[src/rtl/mips_fetch_queue.sv]
// Decoupled instruction-fetch front end: sequential PC generation, credit-limited
// requests to a variable-latency imem, and a DEPTH-entry {PC+step, inst} queue.
module mips_fetch_queue #(
    parameter int unsigned     XLEN     = 32,
    parameter int unsigned     DEPTH    = 4,
    parameter logic [XLEN-1:0] RESET_PC = '0,
    parameter int unsigned     PC_STEP  = 4
) (
    input  logic                     clk,
    input  logic                     rst,
    input  logic                     redirect_valid,
    input  logic [XLEN-1:0]          redirect_pc,
    output logic                     imem_req_valid,
    input  logic                     imem_req_ready,
    output logic [XLEN-1:0]          imem_req_addr,
    input  logic                     imem_rsp_valid,
    input  logic [31:0]              imem_rsp_data,
    output logic                     fq_valid,
    input  logic                     fq_ready,
    output logic [XLEN-1:0]          fq_pc,
    output logic [31:0]              fq_inst,
    output logic [XLEN-1:0]          pc_current,
    output logic [$clog2(DEPTH):0]   occupancy
);

    localparam int unsigned     AW      = $clog2(DEPTH);
    localparam int unsigned     CW      = AW + 1;
    localparam logic [XLEN-1:0] STEP    = XLEN'(PC_STEP);
    localparam logic [CW:0]     DEPTH_W = (CW + 1)'(DEPTH);

    logic [XLEN-1:0] pc_q, pc_d;
    logic [AW-1:0]   wr_ptr_q, wr_ptr_d;
    logic [AW-1:0]   rd_ptr_q, rd_ptr_d;
    logic [AW-1:0]   ra_wr_q, ra_wr_d;
    logic [AW-1:0]   ra_rd_q, ra_rd_d;
    logic [CW-1:0]   count_q, count_d;
    logic [CW-1:0]   inflight_q, inflight_d;
    logic [CW-1:0]   drop_cnt_q, drop_cnt_d;

    logic [XLEN-1:0] pc_mem   [DEPTH];
    logic [31:0]     inst_mem [DEPTH];
    // Request addresses of every outstanding access, live or stale, in issue order
    logic [XLEN-1:0] ra_mem   [DEPTH];

    logic            req_fire;
    logic            rsp_drop;
    logic            push;
    logic            pop;
    logic [CW:0]     credit_used;

    always_comb begin
        credit_used    = {1'b0, count_q} + {1'b0, inflight_q};
        imem_req_valid = rst & ~redirect_valid & (credit_used < DEPTH_W);
        fq_valid       = (count_q != '0) & ~redirect_valid;
        req_fire       = imem_req_valid & imem_req_ready;
        rsp_drop       = redirect_valid | (drop_cnt_q != '0);
        push           = imem_rsp_valid & ~rsp_drop;
        pop            = fq_valid & fq_ready;

        pc_d       = pc_q;
        wr_ptr_d   = wr_ptr_q;
        rd_ptr_d   = rd_ptr_q;
        ra_wr_d    = ra_wr_q;
        ra_rd_d    = ra_rd_q;
        count_d    = count_q;
        drop_cnt_d = drop_cnt_q;
        inflight_d = inflight_q + CW'(req_fire) - CW'(imem_rsp_valid);

        if (imem_rsp_valid) ra_rd_d = ra_rd_q + AW'(1);
        if (req_fire) begin
            pc_d    = pc_q + STEP;
            ra_wr_d = ra_wr_q + AW'(1);
        end

        if (redirect_valid) begin
            pc_d       = redirect_pc;
            count_d    = '0;
            wr_ptr_d   = '0;
            rd_ptr_d   = '0;
            drop_cnt_d = inflight_q - CW'(imem_rsp_valid);
        end else begin
            if (imem_rsp_valid && drop_cnt_q != '0)
                drop_cnt_d = drop_cnt_q - CW'(1);
            if (push) wr_ptr_d = wr_ptr_q + AW'(1);
            if (pop)  rd_ptr_d = rd_ptr_q + AW'(1);
            count_d = count_q + CW'(push) - CW'(pop);
        end
    end

    always_ff @(posedge clk or negedge rst) begin
        if (!rst) begin
            pc_q       <= RESET_PC;
            wr_ptr_q   <= '0;
            rd_ptr_q   <= '0;
            ra_wr_q    <= '0;
            ra_rd_q    <= '0;
            count_q    <= '0;
            inflight_q <= '0;
            drop_cnt_q <= '0;
        end else begin
            pc_q       <= pc_d;
            wr_ptr_q   <= wr_ptr_d;
            rd_ptr_q   <= rd_ptr_d;
            ra_wr_q    <= ra_wr_d;
            ra_rd_q    <= ra_rd_d;
            count_q    <= count_d;
            inflight_q <= inflight_d;
            drop_cnt_q <= drop_cnt_d;
        end
    end

    always_ff @(posedge clk) begin
        if (push) begin
            pc_mem[wr_ptr_q]   <= ra_mem[ra_rd_q] + STEP;
            inst_mem[wr_ptr_q] <= imem_rsp_data;
        end
        if (req_fire) ra_mem[ra_wr_q] <= pc_q;
    end

    assign imem_req_addr = pc_q;
    assign pc_current    = pc_q;
    assign occupancy     = count_q;
    assign fq_pc         = pc_mem[rd_ptr_q];
    assign fq_inst       = inst_mem[rd_ptr_q];

    a_no_push_full: assert property (@(posedge clk) disable iff (!rst)
        !(push && count_q == CW'(DEPTH)));

endmodule

[config.mk]
export PLATFORM = asap7
export DESIGN_NAME = mips_fetch_queue
export DESIGN_NICKNAME = d
export VERILOG_FILES = /design/src/rtl/mips_fetch_queue.sv
export SDC_FILE = /design/constraint.sdc
export NUM_CORES = 1
export LEC_CHECK = 0
export ABC_CLOCK_PERIOD_IN_PS = 695
export BUFFER_PORTS_ARGS = -buffer_cell BUFx2_ASAP7_75t_R
export CAP_MARGIN = 20
export CORE_MARGIN = 0.5
export CORE_UTILIZATION = 45
export CORNER = TC
export DETAILED_ROUTE_END_ITERATION = 7
export PLACE_DENSITY = 0.61
export SLEW_MARGIN = 5
export SYNTH_ARGS = -nofsm -noshare
export SYNTH_HDL_FRONTEND = slang
export SYNTH_SLANG_ARGS = --single-unit
export TNS_END_PERCENT = 20
[constraint.sdc]
# times in ps, capacitances in fF
create_clock -name clk -period 695 [get_ports clk]
set_input_delay 104.25 -clock clk [delete_from_list [all_inputs] [get_ports clk]]
set_output_delay 104.25 -clock clk [all_outputs]
set_load 2 [all_outputs]
======== Word-level counts from Yosys, hierarchy flattened ========
Memory sizes are Yosys's and may differ from the RTL's.
Cells that the tools add are included.
cells by class
  magnitude comparators ................... 1
  multiply operators ...................... 0
  shift operators ......................... 0
  div/mod/pow operators ................... 0
  $add $sub $neg .......................... 13
  muxes and demuxes ....................... 13
  equal/unequal tests ..................... 0
  bitwise logic cells ..................... 9
  reduce and logical (&&, ||, !) cells .... 7
operators by type and width
  cell                                                                  count
  32-bit by 3-bit adder with 32-bit output, second input constant       2
  32-bit 2-to-1 mux                                                     2
  3-bit 2-to-1 mux                                                      3
  3-bit by 1-bit subtractor with 3-bit output                           3
  2-bit by 1-bit adder with 2-bit output, second input constant         4
  2-bit 2-to-1 mux                                                      4
  2-bit nonzero test                                                    4
  3-bit by 1-bit adder with 3-bit output                                2
  1-bit bitwise AND                                                     6
  3-bit nonzero test                                                    2
  3-bit by 3-bit adder with 4-bit output                                1
  4-bit by 3-bit < comparator with 1-bit output, second input constant  1
  1-bit 2-to-1 mux                                                      4
  3-bit by 1-bit subtractor with 3-bit output, second input constant    1
  1-bit inverter                                                        2
  1-bit logical AND                                                     1
  1-bit OR                                                              1
word-level totals
  register bits after elaboration ......... 49
  latch bits .............................. 0
  bits in writable memories ............... 384
  memories kept ........................... 3
  input port bits ......................... 70
  output and inout bits ................... 133
  bits in read-only memories .............. 0
  word-level logic and storage cells ...... 54
memories
  memory    words  bits a word  rd ports  clocked after memory_dff  wr ports  line  source
  inst_mem  4      32           1         0                         1         41    logic [31:0] inst_mem [DEPTH];
  pc_mem    4      32           1         0                         1         40    logic [XLEN-1:0] pc_mem [DEPTH];
  ra_mem    4      32           1         0                         1         43    logic [XLEN-1:0] ra_mem [DEPTH];

======== Logic depth before layout (Yosys ltp) ========
Gate-level depths: netlist of the first run.
  word-level depth ........................ 7
  depth in mapped cells ................... 11
  gate-level depth less buffers ........... 8

======== Least setup slack after synthesis of the first run ========
Ideal clock, no wire load.
  path kind ............................... input -> register
  start ................................... input port redirect_valid
  end ..................................... register inflight_q[2]
  data required time ...................... 676.1 ps
  arrival ................................. 394.6 ps
  setup time .............................. 18.9 ps
  stages on the path ...................... 10
  slack ................................... 281.5 ps
  cell sequence ........................... BUFx2 INVx1 AND4x1 AND3x1 BUFx2 XNOR2x2 NOR2x1 FAx1 XNOR2x2 XNOR2x2
between the ends
  word-level cells in the longest chain between the ends .. 6
ends and longest elaborated chain
  element                                      line  source
  start, declared                              11    input logic redirect_valid,
  1-bit inverter                               53    imem_req_valid = rst & ~redirect_valid & (credit_used < DEPTH_W);
  1-bit bitwise AND (2 in a row)               53
  1-bit bitwise AND                            55    req_fire = imem_req_valid & imem_req_ready;
  3-bit by 1-bit adder with 3-bit output       67    inflight_d = inflight_q + CW'(req_fire) - CW'(imem_rsp_valid);
  3-bit by 1-bit subtractor with 3-bit output  67
  via inflight_d[2]                            37    logic [CW-1:0] inflight_q, inflight_d;
  end signal, assigned                         107   inflight_q <= inflight_d;
  end, declared                                37
The timed path passes the listed nets, and every way through them passes these cells.
A chain may end at the register's enable or synchronous reset.

======== Worst setup path after layout of the first run ========
  start ................................... register rd_ptr_q[0]
  end ..................................... output port fq_pc[7]
between the ends
  word-level cells in the longest chain between the ends .. 1
ends and longest elaborated chain
  element                 line  source
  start, declared         33    logic [AW-1:0] rd_ptr_q, rd_ptr_d;
  start signal, assigned  103   rd_ptr_q <= rd_ptr_d;
  memory 4 x 32 bit       -
  end, declared           20    output logic [XLEN-1:0] fq_pc,
No other way between the ends.

==> results_tabular.tex, run 1 <==
\begin{tabular}{lr}
\hline
Metric & Value \\
\hline
\multicolumn{2}{l}{\textbf{STA}} \\
Number of hold violations in the final report & 0 \\
Max Fclk & 1.83 GHz \\
Clock period minus worst slack & 545 ps \\
Setup repair after global routing missed its margin & false \\
Final max-slew violation count & 0 \\
Post-route worst hold slack & 20.6 ps \\
Worst slew margin relative to its limit & 20.4\% \\
Total setup violations reported at the end of the flow & 0 \\
Final Skew & 12.0 ps \\
Setup TNS & 0 ps \\
Crit share post-route & 78.5\% \\
Final WS setup & 150 ps \\
Slew of the pin with the lowest slew margin & 255 ps \\
\multicolumn{2}{l}{\textbf{Power}} \\
Internal cell power & 2.12 mW \\
Leakage power & 295 nW \\
Power density of the placed cells & 9790 mW/mm2 \\
Overall power & 3.22 mW \\
Switching Fraction & 34.0\% \\
Combinational Power Share & 42.6\% \\
Net switching power & 1.09 mW \\
Portion of total power attributed to the clock network & 18.7\% \\
Worst voltage drop across the vdd grid & 3.37 mV \\
Sequential share of power & 38.7\% \\
\multicolumn{2}{l}{\textbf{Floorplan}} \\
Core ar. & 672 um2 \\
Die span in y & 27.0 um \\
Die Area & 730 um2 \\
Horiz. Die Dim & 27.0 um \\
Cell Rows & 96 \\
Number of top-level design ports & 203 \\
Initial core utilization & 45.3\% \\
\multicolumn{2}{l}{\textbf{Synthesis}} \\
Number of warnings printed during yosys synthesis & 1 \\
Number of synthesized register bits & 433 \\
Distinct cells, synth & 43 \\
Cell Area, Synth & 304 um2 \\
Synth async-reset ratio & 11.3\% \\
Part of the Yosys area used for sequential elements & 42.9\% \\
Gate Count Post-Synth & 2393 \\
Average footprint of a synthesized cell & 0.127 um2 \\
Main synth FF type & DFFHQNx1\_ASAP7\_75t\_R \\
\multicolumn{2}{l}{\textbf{Outcome}} \\
Outcome & finished, final reports clean \\
\multicolumn{2}{l}{\textbf{Routing}} \\
Total wire length after detailed routing & 6230 um \\
Number of DRC violations after detailed-routing iteration 0 & 350 \\
Wire length per cell & 2.26 um \\
Post-detailed-route DRC marker count & 0 \\
Length of routed M3 wiring & 2930 um \\
Via count & 20300 \\
M2 layer wirelength in the final routing & 2740 um \\
Vias per Instance & 7.34 \\
Post-route antenna net violation count & 0 \\
M4 routed wirelength & 422 um \\
Drt pass-1 iters & 4 \\
\multicolumn{2}{l}{\textbf{Finish}} \\
Number of nets at the end of the flow & 2575 \\
Layout Area Growth over Synthesis & 7.88\% \\
Count of inserted antenna diode cells & 0 \\
Most common library cell in the layout ignoring fill and taps & AO21x1\_ASAP7\_75t\_R \\
Top library cells by usage in the layout, fill and taps aside & 414 x AO21x1\_ASAP7\_75t\_R, 384 x DFFHQNx1\_ASAP7\_75t\_R, 259 x NAND2x1\_ASAP7\_75t\_R, 225 x INVx1\_ASAP7\_75t\_R, 205 x BUFx2\_ASAP7\_75t\_R \\
Final design utilization & 48.9\% \\
Fraction of layout instances using a drive strength above 1 & 32.3\% \\
\multicolumn{2}{l}{\textbf{Setup path}} \\
Launching element type of the critical path & flip-flop \\
Cell type with the highest occurrence count on the critical path & AO21x1\_ASAP7\_75t\_R \\
Endpoint kind of the worst setup timing path & output port \\
Slowest cell on the critical path & DFFASRHQNx1\_ASAP7\_75t\_R \\
Path type of the worst setup path & flip-flop to output port \\
Largest driver fanout on the critical path & 71 \\
Critical Path, Cell by Cell & BUFx6f > NOR2x1 > AO21x1 > AO21x1 > BUFx2 \\
Worst setup slack for register-to-register paths & 178 ps \\
CP peak stage delay & 132 ps \\
Worst EP required & 591 ps \\
Data arrival at the endpoint of the critical path & 441 ps \\
\multicolumn{2}{l}{\textbf{Global routing}} \\
Pin count of the biggest net entering global routing & 95 \\
Total Routing Usage GR & 10.0\% \\
Remaining Overflow, GRT & 0 \\
Wire length of the first global-routing pass & 9610 um \\
Via count of the first global-routing pass & 18500 \\
\multicolumn{2}{l}{\textbf{Flow run}} \\
Max-cap check violation count & 0 \\
\multicolumn{2}{l}{\textbf{CTS}} \\
\# resized after CTS & 0 \\
Sink Count & 433 \\
Total number of H-tree levels & 1 \\
Clock buffers created by TritonCTS & 26 \\
TritonCTS clock tree & done \\
Cell at the root of the clock tree & BUFx8\_ASAP7\_75t\_R \\
Maximum buffer depth of the clock tree & 3 \\
Clock network latency to the later pin of the worst-skew pair & 100 ps \\
Clock transition at the registers of the reported paths & 17 ps \\
\multicolumn{2}{l}{\textbf{Placement}} \\
Port Buffer Count & 202 \\
Post-Place Setup Slack & 204 ps \\
HPWL after DPL & 4150 um \\
Gpl congestion & 0.551 \\
\multicolumn{2}{l}{\textbf{Hold path}} \\
Worst hold path type & input port to asynchronous set/reset pin \\
\hline
\end{tabular}
-- power by group through the flow --
| stage | Combinational, mW | Clock (mW) | Sequential, mW |
|---|---|---|---|
| 3_3_place_gp | 1.36 | 0 | 1.27 |
| 6_report | 1.37 | 0.600 | 1.24 |
| 5_1_grt | 1.44 | 0.631 | 1.25 |
| 3_5_place_dp | 1.37 | 0 | 1.27 |
| 4_1_cts | 1.38 | 0.609 | 1.25 |
| 2_1_floorplan | 1.17 | 0 | 1.24 |
-- registers in the layout (all words and copies together), names as in the netlist --
name,count
inst_mem,128
occupancy,3
inflight_q,3
wr_ptr_q,2
ra_rd_q,2
pc_mem,128
ra_wr_q,2
drop_cnt_q,3
rd_ptr_q,2
imem_req_addr,32
ra_mem,128
-- cells by family after synthesis --
| logic type | after synthesis | synth area share (%) |
|---|---|---|
| flops | 433 | 42.9 |
| other cells | 1 | 0.0144 |
| buf+inv | 428 | 8.24 |
| compound gates | 749 | 25.0 |
| fa+ha+maj | 3 | 0.177 |
| simple gates | 738 | 21.6 |
| xor+xnor | 41 | 2.16 |
-- per-stage QoR --
stage / cells / cell area [um2]
floorplan: 2441 / 307
global placement: 2715 / 317
detailed placement: 2715 / 317
CTS: 2764 / 328
global route: 2764 / 328
finish: 2764 / 328
-- path summary, 6_finish.rpt --
path                            startpoint                end  depth (start not counted)
max                            rd_ptr_q[0]           fq_pc[7]                          5
min                                    rst  imem_req_addr[21]                          2
max reg2reg                     ra_rd_q[0]      pc_mem[1][31]                          8
min reg2reg                  pc_mem[1][28]      pc_mem[1][28]                          1
max in group asynchronous              rst  imem_req_addr[15]                          3
min in group clk           redirect_pc[21]  imem_req_addr[21]                          2
-- cell usage after synthesis, types with 31 or more instances --
cell type,n,area [um2]
AND2x2_ASAP7_75t_R,161,14.1
OA211x2_ASAP7_75t_R,117,13.6
BUFx2_ASAP7_75t_R,187,13.6
NAND2x1_ASAP7_75t_R,259,22.7
DFFHQNx1_ASAP7_75t_R,384,112
OA21x2_ASAP7_75t_R,149,15.2
AO21x1_ASAP7_75t_R,414,36.2
INVx1_ASAP7_75t_R,226,9.89
AND3x1_ASAP7_75t_R,31,2.71
OR2x2_ASAP7_75t_R,31,2.71
NOR2x1_ASAP7_75t_R,199,17.4
DFFASRHQNx1_ASAP7_75t_R,49,18.6
-- metal layers --
metal,up-vias,global-route usage (%),part of all wire (%)
M7,-,0,0
M6,0,0,0
M5,0,1.71,2.2
M4,152,1.47,6.8
M3,900,20.0,47
M2,11200,25.7,44
M1,8004,-,-
-- repair_timing --
action                    4_1_cts  5_1_grt
setup buffers                   0        0
hold buffers                    1        0
hold endpoints to repair        4        0
-- area by class of cell --
type                            instances  area (um2)
Clock inverter                         11        1.30
Timing Repair Buffer                  235        18.2
Fill cell                            3449         343
Sequential cell                       433         131
Multi-Input combinational cell       1531         149
Inverter                              227        9.97
Clock buffer                           37        10.4
Tie cell                               49        2.14
Tap cell                              241        7.03
-- worst max-delay path, delay by kind of cell (launching register included) --
kind | cells | cell delay (ps)
flops | 1 | 132
buf+inv | 2 | 89
compound gates | 2 | 50
simple gates | 1 | 33
Power figures use the tool's default switching activity.
==> run 2, diff against run 1 <==
- ABC_AREA: unset -> 1
- ABC_CLOCK_PERIOD_IN_PS: 695 -> 572
- clock period: 695 -> 572 ps (I/O delays scaled with it)
==> run 2 against run 1 <==
Compared with the run above:
- clock skew decreased by 0.55 ps
- via count fell by 3.2%
- sequential share of layout area increased by 0.64 points
- largest power group unchanged
- highest routed layer unchanged
==> results_tabular.tex, run 2 <==
\begin{tabular}{lr}
\hline
Metric & Value \\
\hline
\multicolumn{2}{l}{\textbf{Setup path}} \\
Path type of the worst setup path & flip-flop to output port (unchanged) \\
Cell type with the highest occurrence count on the critical path & AO21x1\_ASAP7\_75t\_R (unchanged) \\
Endpoint kind of the worst setup timing path & output port (unchanged) \\
Source of the critical timing path & rd\_ptr\_q[0] (unchanged) \\
Slowest cell on the critical path & DFFASRHQNx1\_ASAP7\_75t\_R (unchanged) \\
Data arrival at the endpoint of the critical path & 396 ps (was 441 ps) \\
CP peak stage delay & 70 ps (was 132 ps) \\
Critical Path, Cell by Cell & INVx3 > BUFx6f > AO21x1 > AO21x1 > NAND2x1 > BUFx2 (was BUFx6f > NOR2x1 > AO21x1 > AO21x1 > BUFx2) \\
Worst setup slack for register-to-register paths & 110 ps (was 178 ps) \\
Register-to-Register Path Depth & 9 (was 8) \\
Largest driver fanout on the critical path & 54 (was 71) \\
Cell family with the largest share of critical-path delay & buffers and inverters (was flip-flops) \\
RR Endpoint & pc\_mem[0][22] (was pc\_mem[1][31]) \\
CP bufs+invs & 3 (was 2) \\
Launch point of the worst reg-to-reg path & ra\_rd\_q[1] (was ra\_rd\_q[0]) \\
Worst EP required & 486 ps (was 591 ps) \\
Launching element type of the critical path & flip-flop (unchanged) \\
\multicolumn{2}{l}{\textbf{Routing}} \\
Post-route antenna net violation count & 0 (unchanged) \\
Via count & 19600 (was 20300) \\
Post-detailed-route DRC marker count & 0 (unchanged) \\
Drt pass-1 iters & 4 (unchanged) \\
Total wire length after detailed routing & 6020 um (was 6230 um) \\
Vias per Instance & 7.39 (was 7.34) \\
Number of DRC violations after detailed-routing iteration 0 & 333 (was 350) \\
Wire length per cell & 2.26 um (about the same) \\
\multicolumn{2}{l}{\textbf{Global routing}} \\
Wire length of the first global-routing pass & 9480 um (was 9610 um) \\
Total Routing Usage GR & 9.79\% (was 10.0\%) \\
Via count of the first global-routing pass & 18600 (was 18500) \\
Remaining Overflow, GRT & 0 (unchanged) \\
Pin count of the biggest net entering global routing & 129 (was 95) \\
\multicolumn{2}{l}{\textbf{Synthesis}} \\
Gate Count Post-Synth & 2296 (was 2393) \\
Number of warnings printed during yosys synthesis & 1 (unchanged) \\
Library cell occupying the most area in the post-synthesis netlist & DFFHQNx1\_ASAP7\_75t\_R (unchanged) \\
Cell Area, Synth & 303 um2 (was 304 um2) \\
Largest cells by area after synthesis & DFFHQNx1\_ASAP7\_75t\_R 37\%, AO21x1\_ASAP7\_75t\_R 18\%, NOR2x1\_ASAP7\_75t\_R 12\% (was DFFHQNx1\_ASAP7\_75t\_R 37\%, AO21x1\_ASAP7\_75t\_R 12\%, NAND2x1\_ASAP7\_75t\_R 7.4\%) \\
Average footprint of a synthesized cell & 0.132 um2 (was 0.127 um2) \\
Synth top area share & 37.0\% (was 36.8\%) \\
Number of synthesized register bits & 433 (unchanged) \\
Main synth FF type & DFFHQNx1\_ASAP7\_75t\_R (unchanged) \\
Part of the Yosys area used for sequential elements & 43.1\% (was 42.9\%) \\
Synth async-reset ratio & 11.3\% (unchanged) \\
Cell with the most instances after synthesis & AO21x1\_ASAP7\_75t\_R (unchanged) \\
Leading post-synthesis cells by instance count & 612 x AO21x1\_ASAP7\_75t\_R, 411 x NOR2x1\_ASAP7\_75t\_R, 384 x DFFHQNx1\_ASAP7\_75t\_R, 155 x BUFx2\_ASAP7\_75t\_R, 117 x OAI21x1\_ASAP7\_75t\_R (was 414 x AO21x1\_ASAP7\_75t\_R, 384 x DFFHQNx1\_ASAP7\_75t\_R, 259 x NAND2x1\_ASAP7\_75t\_R, 226 x INVx1\_ASAP7\_75t\_R, 199 x NOR2x1\_ASAP7\_75t\_R) \\
Distinct cells, synth & 38 (was 43) \\
\multicolumn{2}{l}{\textbf{Power}} \\
Net switching power & 1.53 mW (was 1.09 mW) \\
Switching Fraction & 37.7\% (was 34.0\%) \\
Power density of the placed cells & 12600 mW/mm2 (was 9790 mW/mm2) \\
Leakage power & 265 nW (was 295 nW) \\
Combinational Power Share & 44.9\% (was 42.6\%) \\
Internal cell power & 2.53 mW (was 2.12 mW) \\
Sequential share of power & 38.5\% (was 38.7\%) \\
Portion of total power attributed to the clock network & 16.6\% (was 18.7\%) \\
Worst voltage drop across the vdd grid & 5.17 mV (was 3.37 mV) \\
\multicolumn{2}{l}{\textbf{STA}} \\
Setup TNS & 0 ps (unchanged) \\
Final max-slew violation count & 0 (unchanged) \\
Crit share post-route & 84.3\% \\
Clock period minus worst slack & 482 ps \\
Worst slew margin relative to its limit & 28.5\% (was 20.4\%) \\
Max Fclk & 2.07 GHz \\
Slew of the pin with the lowest slew margin & 229 ps (was 255 ps) \\
Number of hold violations in the final report & 0 (unchanged) \\
Final Skew & 11.4 ps (was 12.0 ps) \\
Total setup violations reported at the end of the flow & 0 (unchanged) \\
Setup repair after global routing missed its margin & false (unchanged) \\
\multicolumn{2}{l}{\textbf{Finish}} \\
Count of inserted antenna diode cells & 0 (unchanged) \\
Top library cells by usage in the layout, fill and taps aside & 612 x AO21x1\_ASAP7\_75t\_R, 411 x NOR2x1\_ASAP7\_75t\_R, 384 x DFFHQNx1\_ASAP7\_75t\_R, 205 x BUFx2\_ASAP7\_75t\_R, 117 x OAI21x1\_ASAP7\_75t\_R (was 414 x AO21x1\_ASAP7\_75t\_R, 384 x DFFHQNx1\_ASAP7\_75t\_R, 259 x NAND2x1\_ASAP7\_75t\_R, 225 x INVx1\_ASAP7\_75t\_R, 205 x BUFx2\_ASAP7\_75t\_R) \\
Area of the multi-input gates & 152 um2 (was 149 um2) \\
Layout Area Growth over Synthesis & 6.76\% (was 7.88\%) \\
Regs by FF count & inst\_mem (128), pc\_mem (128), ra\_mem (128) (unchanged) \\
Fraction of layout instances using a drive strength above 1 & 18.6\% (was 32.3\%) \\
Number of nets at the end of the flow & 2475 (was 2575) \\
Most common library cell in the layout ignoring fill and taps & AO21x1\_ASAP7\_75t\_R (unchanged) \\
Fillcell total & 3400 (was 3449) \\
Register Area & 131 um2 (unchanged) \\
Count of placed standard cells in the final layout, fillers left out & 2658 (was 2764) \\
\multicolumn{2}{l}{\textbf{Floorplan}} \\
Die span in y & 26.9 um (was 27.0 um) \\
Cell Rows & 95 (was 96) \\
Die Area & 726 um2 (was 730 um2) \\
Horiz. Die Dim & 26.9 um (was 27.0 um) \\
Initial core utilization & 45.6\% (was 45.3\%) \\
Core ar. & 663 um2 (was 672 um2) \\
Number of top-level design ports & 203 (unchanged) \\
\multicolumn{2}{l}{\textbf{Placement}} \\
HPWL after DPL & 3760 um (was 4150 um) \\
Gpl congestion & 0.538 (was 0.551) \\
Port Buffer Count & 202 (unchanged) \\
Post-placement cell count & 2614 (was 2715) \\
\multicolumn{2}{l}{\textbf{CTS}} \\
Total number of H-tree levels & 1 (unchanged) \\
Cell at the root of the clock tree & BUFx8\_ASAP7\_75t\_R (unchanged) \\
\# resized after CTS & 0 (unchanged) \\
Maximum buffer depth of the clock tree & 3 (unchanged) \\
Clock transition at the registers of the reported paths & 18 ps (was 17 ps) \\
Sink Count & 433 (unchanged) \\
Total setup buffers inserted after CTS & 0 (unchanged) \\
TritonCTS clock tree & done (unchanged) \\
Hold-fix buffers, CTS & 0 (was 1) \\
Clock network latency to the later pin of the worst-skew pair & 97 ps (was 100 ps) \\
Clock buffers created by TritonCTS & 25 (was 26) \\
\multicolumn{2}{l}{\textbf{Outcome}} \\
Outcome & finished, final reports clean (unchanged) \\
\multicolumn{2}{l}{\textbf{Hold path}} \\
Worst hold path type & input port to flip-flop (was input port to asynchronous set/reset pin) \\
Hold Crit Endpoint & imem\_req\_addr[1] \\
Hold path startpoint & redirect\_pc[1] \\
Depth of the worst hold-timing path & 2 \\
\multicolumn{2}{l}{\textbf{Flow run}} \\
Max-cap check violation count & 0 (unchanged) \\
\hline
\end{tabular}
-- run 2: worst max path at each step --
stage	endpoint	slack, ps	cells past startpoint
finish	fq_pc[13]	90	6
global route	fq_pc[13]	75	6
CTS	fq_pc[15]	88	6
detailed placement	pc_mem[0][22]	120	9
global placement	pc_mem[0][22]	126	9
floorplan	pc_mem[2][10]	205	10
-- run 2: area by class of cell --
| class | instances | share of cell area [%] |
|---|---|---|
| Timing Repair Buffer | 227 | 5.41 |
| Multi-Input combinational cell | 1588 | 47.1 |
| Tie cell | 49 | 0.663 |
| Inverter | 79 | 1.15 |
| Clock inverter | 8 | 0.203 |
| Sequential cell | 433 | 40.4 |
| Clock buffer | 36 | 2.98 |
| Tap cell | 238 | 2.15 |
-- run 2: metal layers --
layer	up-vias	global-route usage (%)	wire [um]
M7	-	0	0
M6	0	0	0
M5	0	1.24	96
M4	104	1.72	417
M3	809	20.8	2990
M2	11000	23.7	2510
M1	7769	-	-
-- run 2: worst register-to-register path: stages, from the launching register on --
cell and delay, ps:
DFFASRHQNx1_ASAP7_75t_R 84, BUFx6f_ASAP7_75t_R 74, OAI21x1_ASAP7_75t_R 30, OAI22x1_ASAP7_75t_R 42
NOR2x2_ASAP7_75t_R 36, NAND2x2_ASAP7_75t_R 26, NOR2x2_ASAP7_75t_R 27, NAND3x1_ASAP7_75t_R 50
XNOR2x2_ASAP7_75t_R 55, AOI21x1_ASAP7_75t_R 15
-- run 2: power groups by stage --
| stage | sequential (mW) | combinational [mW] | clock (mW) |
|---|---|---|---|
| floorplan | 1.57 | 1.60 | 0 |
| global placement | 1.59 | 1.82 | 0 |
| detailed placement | 1.60 | 1.84 | 0 |
| CTS | 1.57 | 1.84 | 0.685 |
| global route | 1.58 | 1.93 | 0.712 |
| finish | 1.56 | 1.83 | 0.676 |
-- run 2: cell families (layout without fill, tap and decap cells) --
logic type                 after synthesis  count (layout)  synth area share, %
AOI/OAI and AO/OA                      867             867                 27.9
xor gates and xnor gates                43              43                 2.28
other                                    1              49               0.0144
adders and majority gates                2               2                0.135
DFF                                    433             433                 43.1
and+or+nand+nor                        676             676                 19.9
buffers and inverters                  274             350                 6.63
-- run 2: stage by stage --
step | instance area (um2) | setup WS (ps) | total power, mW | hold WS (ps) | utilization, %
finish | 323 | 90.0 | 4.07 | 8.07 | 48.7
global route | 323 | 75.3 | 4.21 | 0.173 | 48.7
CTS | 323 | 87.5 | 4.09 | 1.49 | 48.7
detailed placement | 313 | 120 | 3.43 | 62.5 | 47.2
global placement | 313 | 126 | 3.42 | 61.9 | 47.2
floorplan | 305 | 205 | 3.18 | 59.1 | -
==> run 3, diff against run 2 <==
- ABC_AREA: 1 -> 0
- ABC_CLOCK_PERIOD_IN_PS: 572 -> 400
- PLACE_DENSITY: 0.61 -> 0.63
- clock period: 572 -> 400 ps (I/O delays scaled with it)
==> run 3 against run 2 <==
Compared with the run above:
- the run now ends with setup timing unresolved
- sequential share of layout area is 1.8 points lower
- via count is 6.3% higher
- hold slack worse by 2.7 ps
- critical path type is now flip-flop to flip-flop
- highest routed layer unchanged
==> results_tabular.tex, run 3 (synthesized netlist as in run 1, its figures left out) <==
\begin{tabular}{lr}
\hline
Metric & Value \\
\hline
\multicolumn{2}{l}{\textbf{Global routing}} \\
Remaining Overflow, GRT & 0 (unchanged) \\
Total Routing Usage GR & 10.2\% (was 9.79\%) \\
Pin count of the biggest net entering global routing & 86 (was 129) \\
Via count of the first global-routing pass & 19100 (was 18600) \\
Wire length of the first global-routing pass & 9850 um (was 9480 um) \\
\multicolumn{2}{l}{\textbf{CTS}} \\
Total number of H-tree levels & 1 (unchanged) \\
Clock transition at the registers of the reported paths & 18 ps (about the same) \\
Maximum buffer depth of the clock tree & 3 (unchanged) \\
Cell at the root of the clock tree & BUFx8\_ASAP7\_75t\_R (unchanged) \\
Clock buffers created by TritonCTS & 25 (unchanged) \\
Sink Count & 433 (unchanged) \\
TritonCTS clock tree & done (unchanged) \\
Clock network latency to the later pin of the worst-skew pair & 97 ps (about the same) \\
\multicolumn{2}{l}{\textbf{Floorplan}} \\
Number of top-level design ports & 203 (unchanged) \\
Die span in y & 27.0 um (was 26.9 um) \\
Core ar. & 672 um2 (was 663 um2) \\
Cell Rows & 96 (was 95) \\
Die Area & 730 um2 (was 726 um2) \\
Horiz. Die Dim & 27.0 um (was 26.9 um) \\
Initial core utilization & 45.3\% (was 45.6\%) \\
\multicolumn{2}{l}{\textbf{Routing}} \\
Number of DRC violations after detailed-routing iteration 0 & 383 (was 333) \\
Via count & 20900 (was 19600) \\
Wire length per cell & 2.24 um (was 2.26 um) \\
Length of routed M3 wiring & 3070 um (was 2990 um) \\
Drt pass-1 iters & 4 (unchanged) \\
Vias per Instance & 7.28 (was 7.39) \\
Total wire length after detailed routing & 6420 um (was 6020 um) \\
Post-detailed-route DRC marker count & 0 (unchanged) \\
Post-route antenna net violation count & 0 (unchanged) \\
M4 routed wirelength & 495 um (was 417 um) \\
M2 layer wirelength in the final routing & 2730 um (was 2510 um) \\
\multicolumn{2}{l}{\textbf{STA}} \\
Crit share post-route & 102\% \\
Clock period minus worst slack & 408 ps \\
Post-route worst hold slack & 5.38 ps (was 8.07 ps) \\
Setup repair after global routing missed its margin & true (was false) \\
Total setup violations reported at the end of the flow & 20 (was 0) \\
Final max-slew violation count & 0 (unchanged) \\
Worst slew margin relative to its limit & 56.3\% (was 28.5\%) \\
Max Fclk & 2.45 GHz \\
Number of hold violations in the final report & 0 (unchanged) \\
Final Skew & 9.58 ps (was 11.4 ps) \\
Slew of the pin with the lowest slew margin & 140 ps (was 229 ps) \\
Final WS setup & -8.46 ps (was 90.0 ps) \\
\multicolumn{2}{l}{\textbf{Placement}} \\
Post-Place Setup Slack & 9.76 ps (was 120 ps) \\
Post-placement cell count & 2746 (was 2614) \\
HPWL after DPL & 4300 um (was 3760 um) \\
Port Buffer Count & 202 (unchanged) \\
Gpl congestion & 0.558 (was 0.538) \\
\multicolumn{2}{l}{\textbf{Setup path}} \\
Slowest cell on the critical path & DFFASRHQNx1\_ASAP7\_75t\_R (unchanged) \\
Largest driver fanout on the critical path & 67 (was 54) \\
Launch point of the worst reg-to-reg path & ra\_rd\_q[0] (was ra\_rd\_q[1]) \\
Worst EP required & 478 ps (was 486 ps) \\
Launching element type of the critical path & flip-flop (unchanged) \\
Endpoint kind of the worst setup timing path & flip-flop (was output port) \\
Critical Path, Cell by Cell & BUFx24 > NAND2x1 > OA211x2 > OA222x2 > AND4x2 > AND5x1 > XOR2x2 > AO21x1 (was INVx3 > BUFx6f > AO21x1 > AO21x1 > NAND2x1 > BUFx2) \\
Worst setup slack for register-to-register paths & -8 ps (was 110 ps) \\
CP peak stage delay & 75 ps (was 70 ps) \\
Data arrival at the endpoint of the critical path & 486 ps (was 396 ps) \\
Source of the critical timing path & ra\_rd\_q[0] (was rd\_ptr\_q[0]) \\
Path type of the worst setup path & flip-flop to flip-flop (was flip-flop to output port) \\
\multicolumn{2}{l}{\textbf{Finish}} \\
Layout Area Growth over Synthesis & 11.0\% (was 6.76\%) \\
Count of inserted antenna diode cells & 0 (unchanged) \\
Regs by FF count & inst\_mem (128), pc\_mem (128), ra\_mem (128) (unchanged) \\
Most common library cell in the layout ignoring fill and taps & AO21x1\_ASAP7\_75t\_R (unchanged) \\
Count of placed standard cells in the final layout, fillers left out & 2868 (was 2658) \\
Fraction of layout instances using a drive strength above 1 & 35.2\% (was 18.6\%) \\
Final design utilization & 50.3\% (was 48.7\%) \\
Top library cells by usage in the layout, fill and taps aside & 414 x AO21x1\_ASAP7\_75t\_R, 384 x DFFHQNx1\_ASAP7\_75t\_R, 272 x BUFx2\_ASAP7\_75t\_R, 253 x NAND2x1\_ASAP7\_75t\_R, 225 x INVx1\_ASAP7\_75t\_R (was 612 x AO21x1\_ASAP7\_75t\_R, 411 x NOR2x1\_ASAP7\_75t\_R, 384 x DFFHQNx1\_ASAP7\_75t\_R, 205 x BUFx2\_ASAP7\_75t\_R, 117 x OAI21x1\_ASAP7\_75t\_R) \\
Number of nets at the end of the flow & 2681 (was 2475) \\
\multicolumn{2}{l}{\textbf{Power}} \\
Combinational Power Share & 45.0\% (was 44.9\%) \\
Worst voltage drop across the vdd grid & 5.40 mV (was 5.17 mV) \\
Portion of total power attributed to the clock network & 16.8\% (was 16.6\%) \\
Sequential share of power & 38.2\% (was 38.5\%) \\
Internal cell power & 3.68 mW (was 2.53 mW) \\
Power density of the placed cells & 16500 mW/mm2 (was 12600 mW/mm2) \\
Switching Fraction & 34.2\% (was 37.7\%) \\
Net switching power & 1.91 mW (was 1.53 mW) \\
Leakage power & 309 nW (was 265 nW) \\
\multicolumn{2}{l}{\textbf{Flow run}} \\
Max-cap check violation count & 0 (unchanged) \\
\multicolumn{2}{l}{\textbf{Hold path}} \\
Worst hold path type & input port to asynchronous set/reset pin (was input port to flip-flop) \\
\multicolumn{2}{l}{\textbf{Outcome}} \\
Outcome & complete, but fails checks (was finished, final reports clean) \\
Violations in the final reports & setup timing \\
\hline
\end{tabular}
==> run 3: final cells by class <==
cell class,count,area (um2)
tap,241,7.03
multi-input combinational,1531,149
timing repair buffer,342,28.9
tie,49,2.14
inverter,227,10.0
clock buffer,35,9.01
sequential,433,131
clock inverter,10,1.27
fill,3468,334
==> run 3: worst paths after layout <==
check / end / cells past startpoint
min in group clk: inst_mem[1][14] / 3
worst max-delay path: pc_mem[1][31] / 8
worst min-delay path: imem_req_addr[20] / 3
max in group asynchronous: wr_ptr_q[0] / 3
worst max register to register: pc_mem[1][31] / 8
worst min register to register: pc_mem[1][28] / 1
==> run 3: routing by layer <==
layer | up-vias | track usage (%) | part of all wire (%)
M5 | 0 | 1.57 | 2.0
M2 | 11500 | 26.0 | 42
M4 | 152 | 1.71 | 7.7
M6 | 0 | 0 | 0
M3 | 1017 | 20.7 | 48
M7 | - | 0 | 0
M1 | 8214 | - | -
==> run 3: stage by stage <==
step	cell area [um2]	power [mW]	setup TNS, ps
2_1_floorplan	307	4.18	0
3_3_place_gp	321	4.64	0
3_5_place_dp	321	4.66	0
4_1_cts	336	5.59	-164
5_1_grt	338	5.78	-196
6_report	338	5.59	-98.0
==> run 3: critical path: cells and delay by family, from the launching register on <==
family                    cells  cell delay [ps]
buffers and inverters         1               42
and+or+nand+nor               3              125
xor gates and xnor gates      1               28
AOI/OAI and AO/OA             3               93
DFF                           1               75
==> run 3: what timing repair did <==
item                                    CTS  global route
gates cloned                              0             1
endpoints found under the setup margin   64            77
hold buffers                             70             1
pin swaps                                 0             1
setup buffers                             1             4
resized for setup                         1            21
hold endpoints to repair                145             1
==> run 3: power by group through the flow <==
stage / Combinational [mW] / Sequential (mW) / Clock, mW
after floorplan: 2.03 / 2.16 / 0
after global placement: 2.45 / 2.19 / 0
after detailed placement: 2.47 / 2.19 / 0
after CTS: 2.50 / 2.14 / 0.950
after global routing: 2.64 / 2.15 / 0.988
final: 2.52 / 2.14 / 0.939
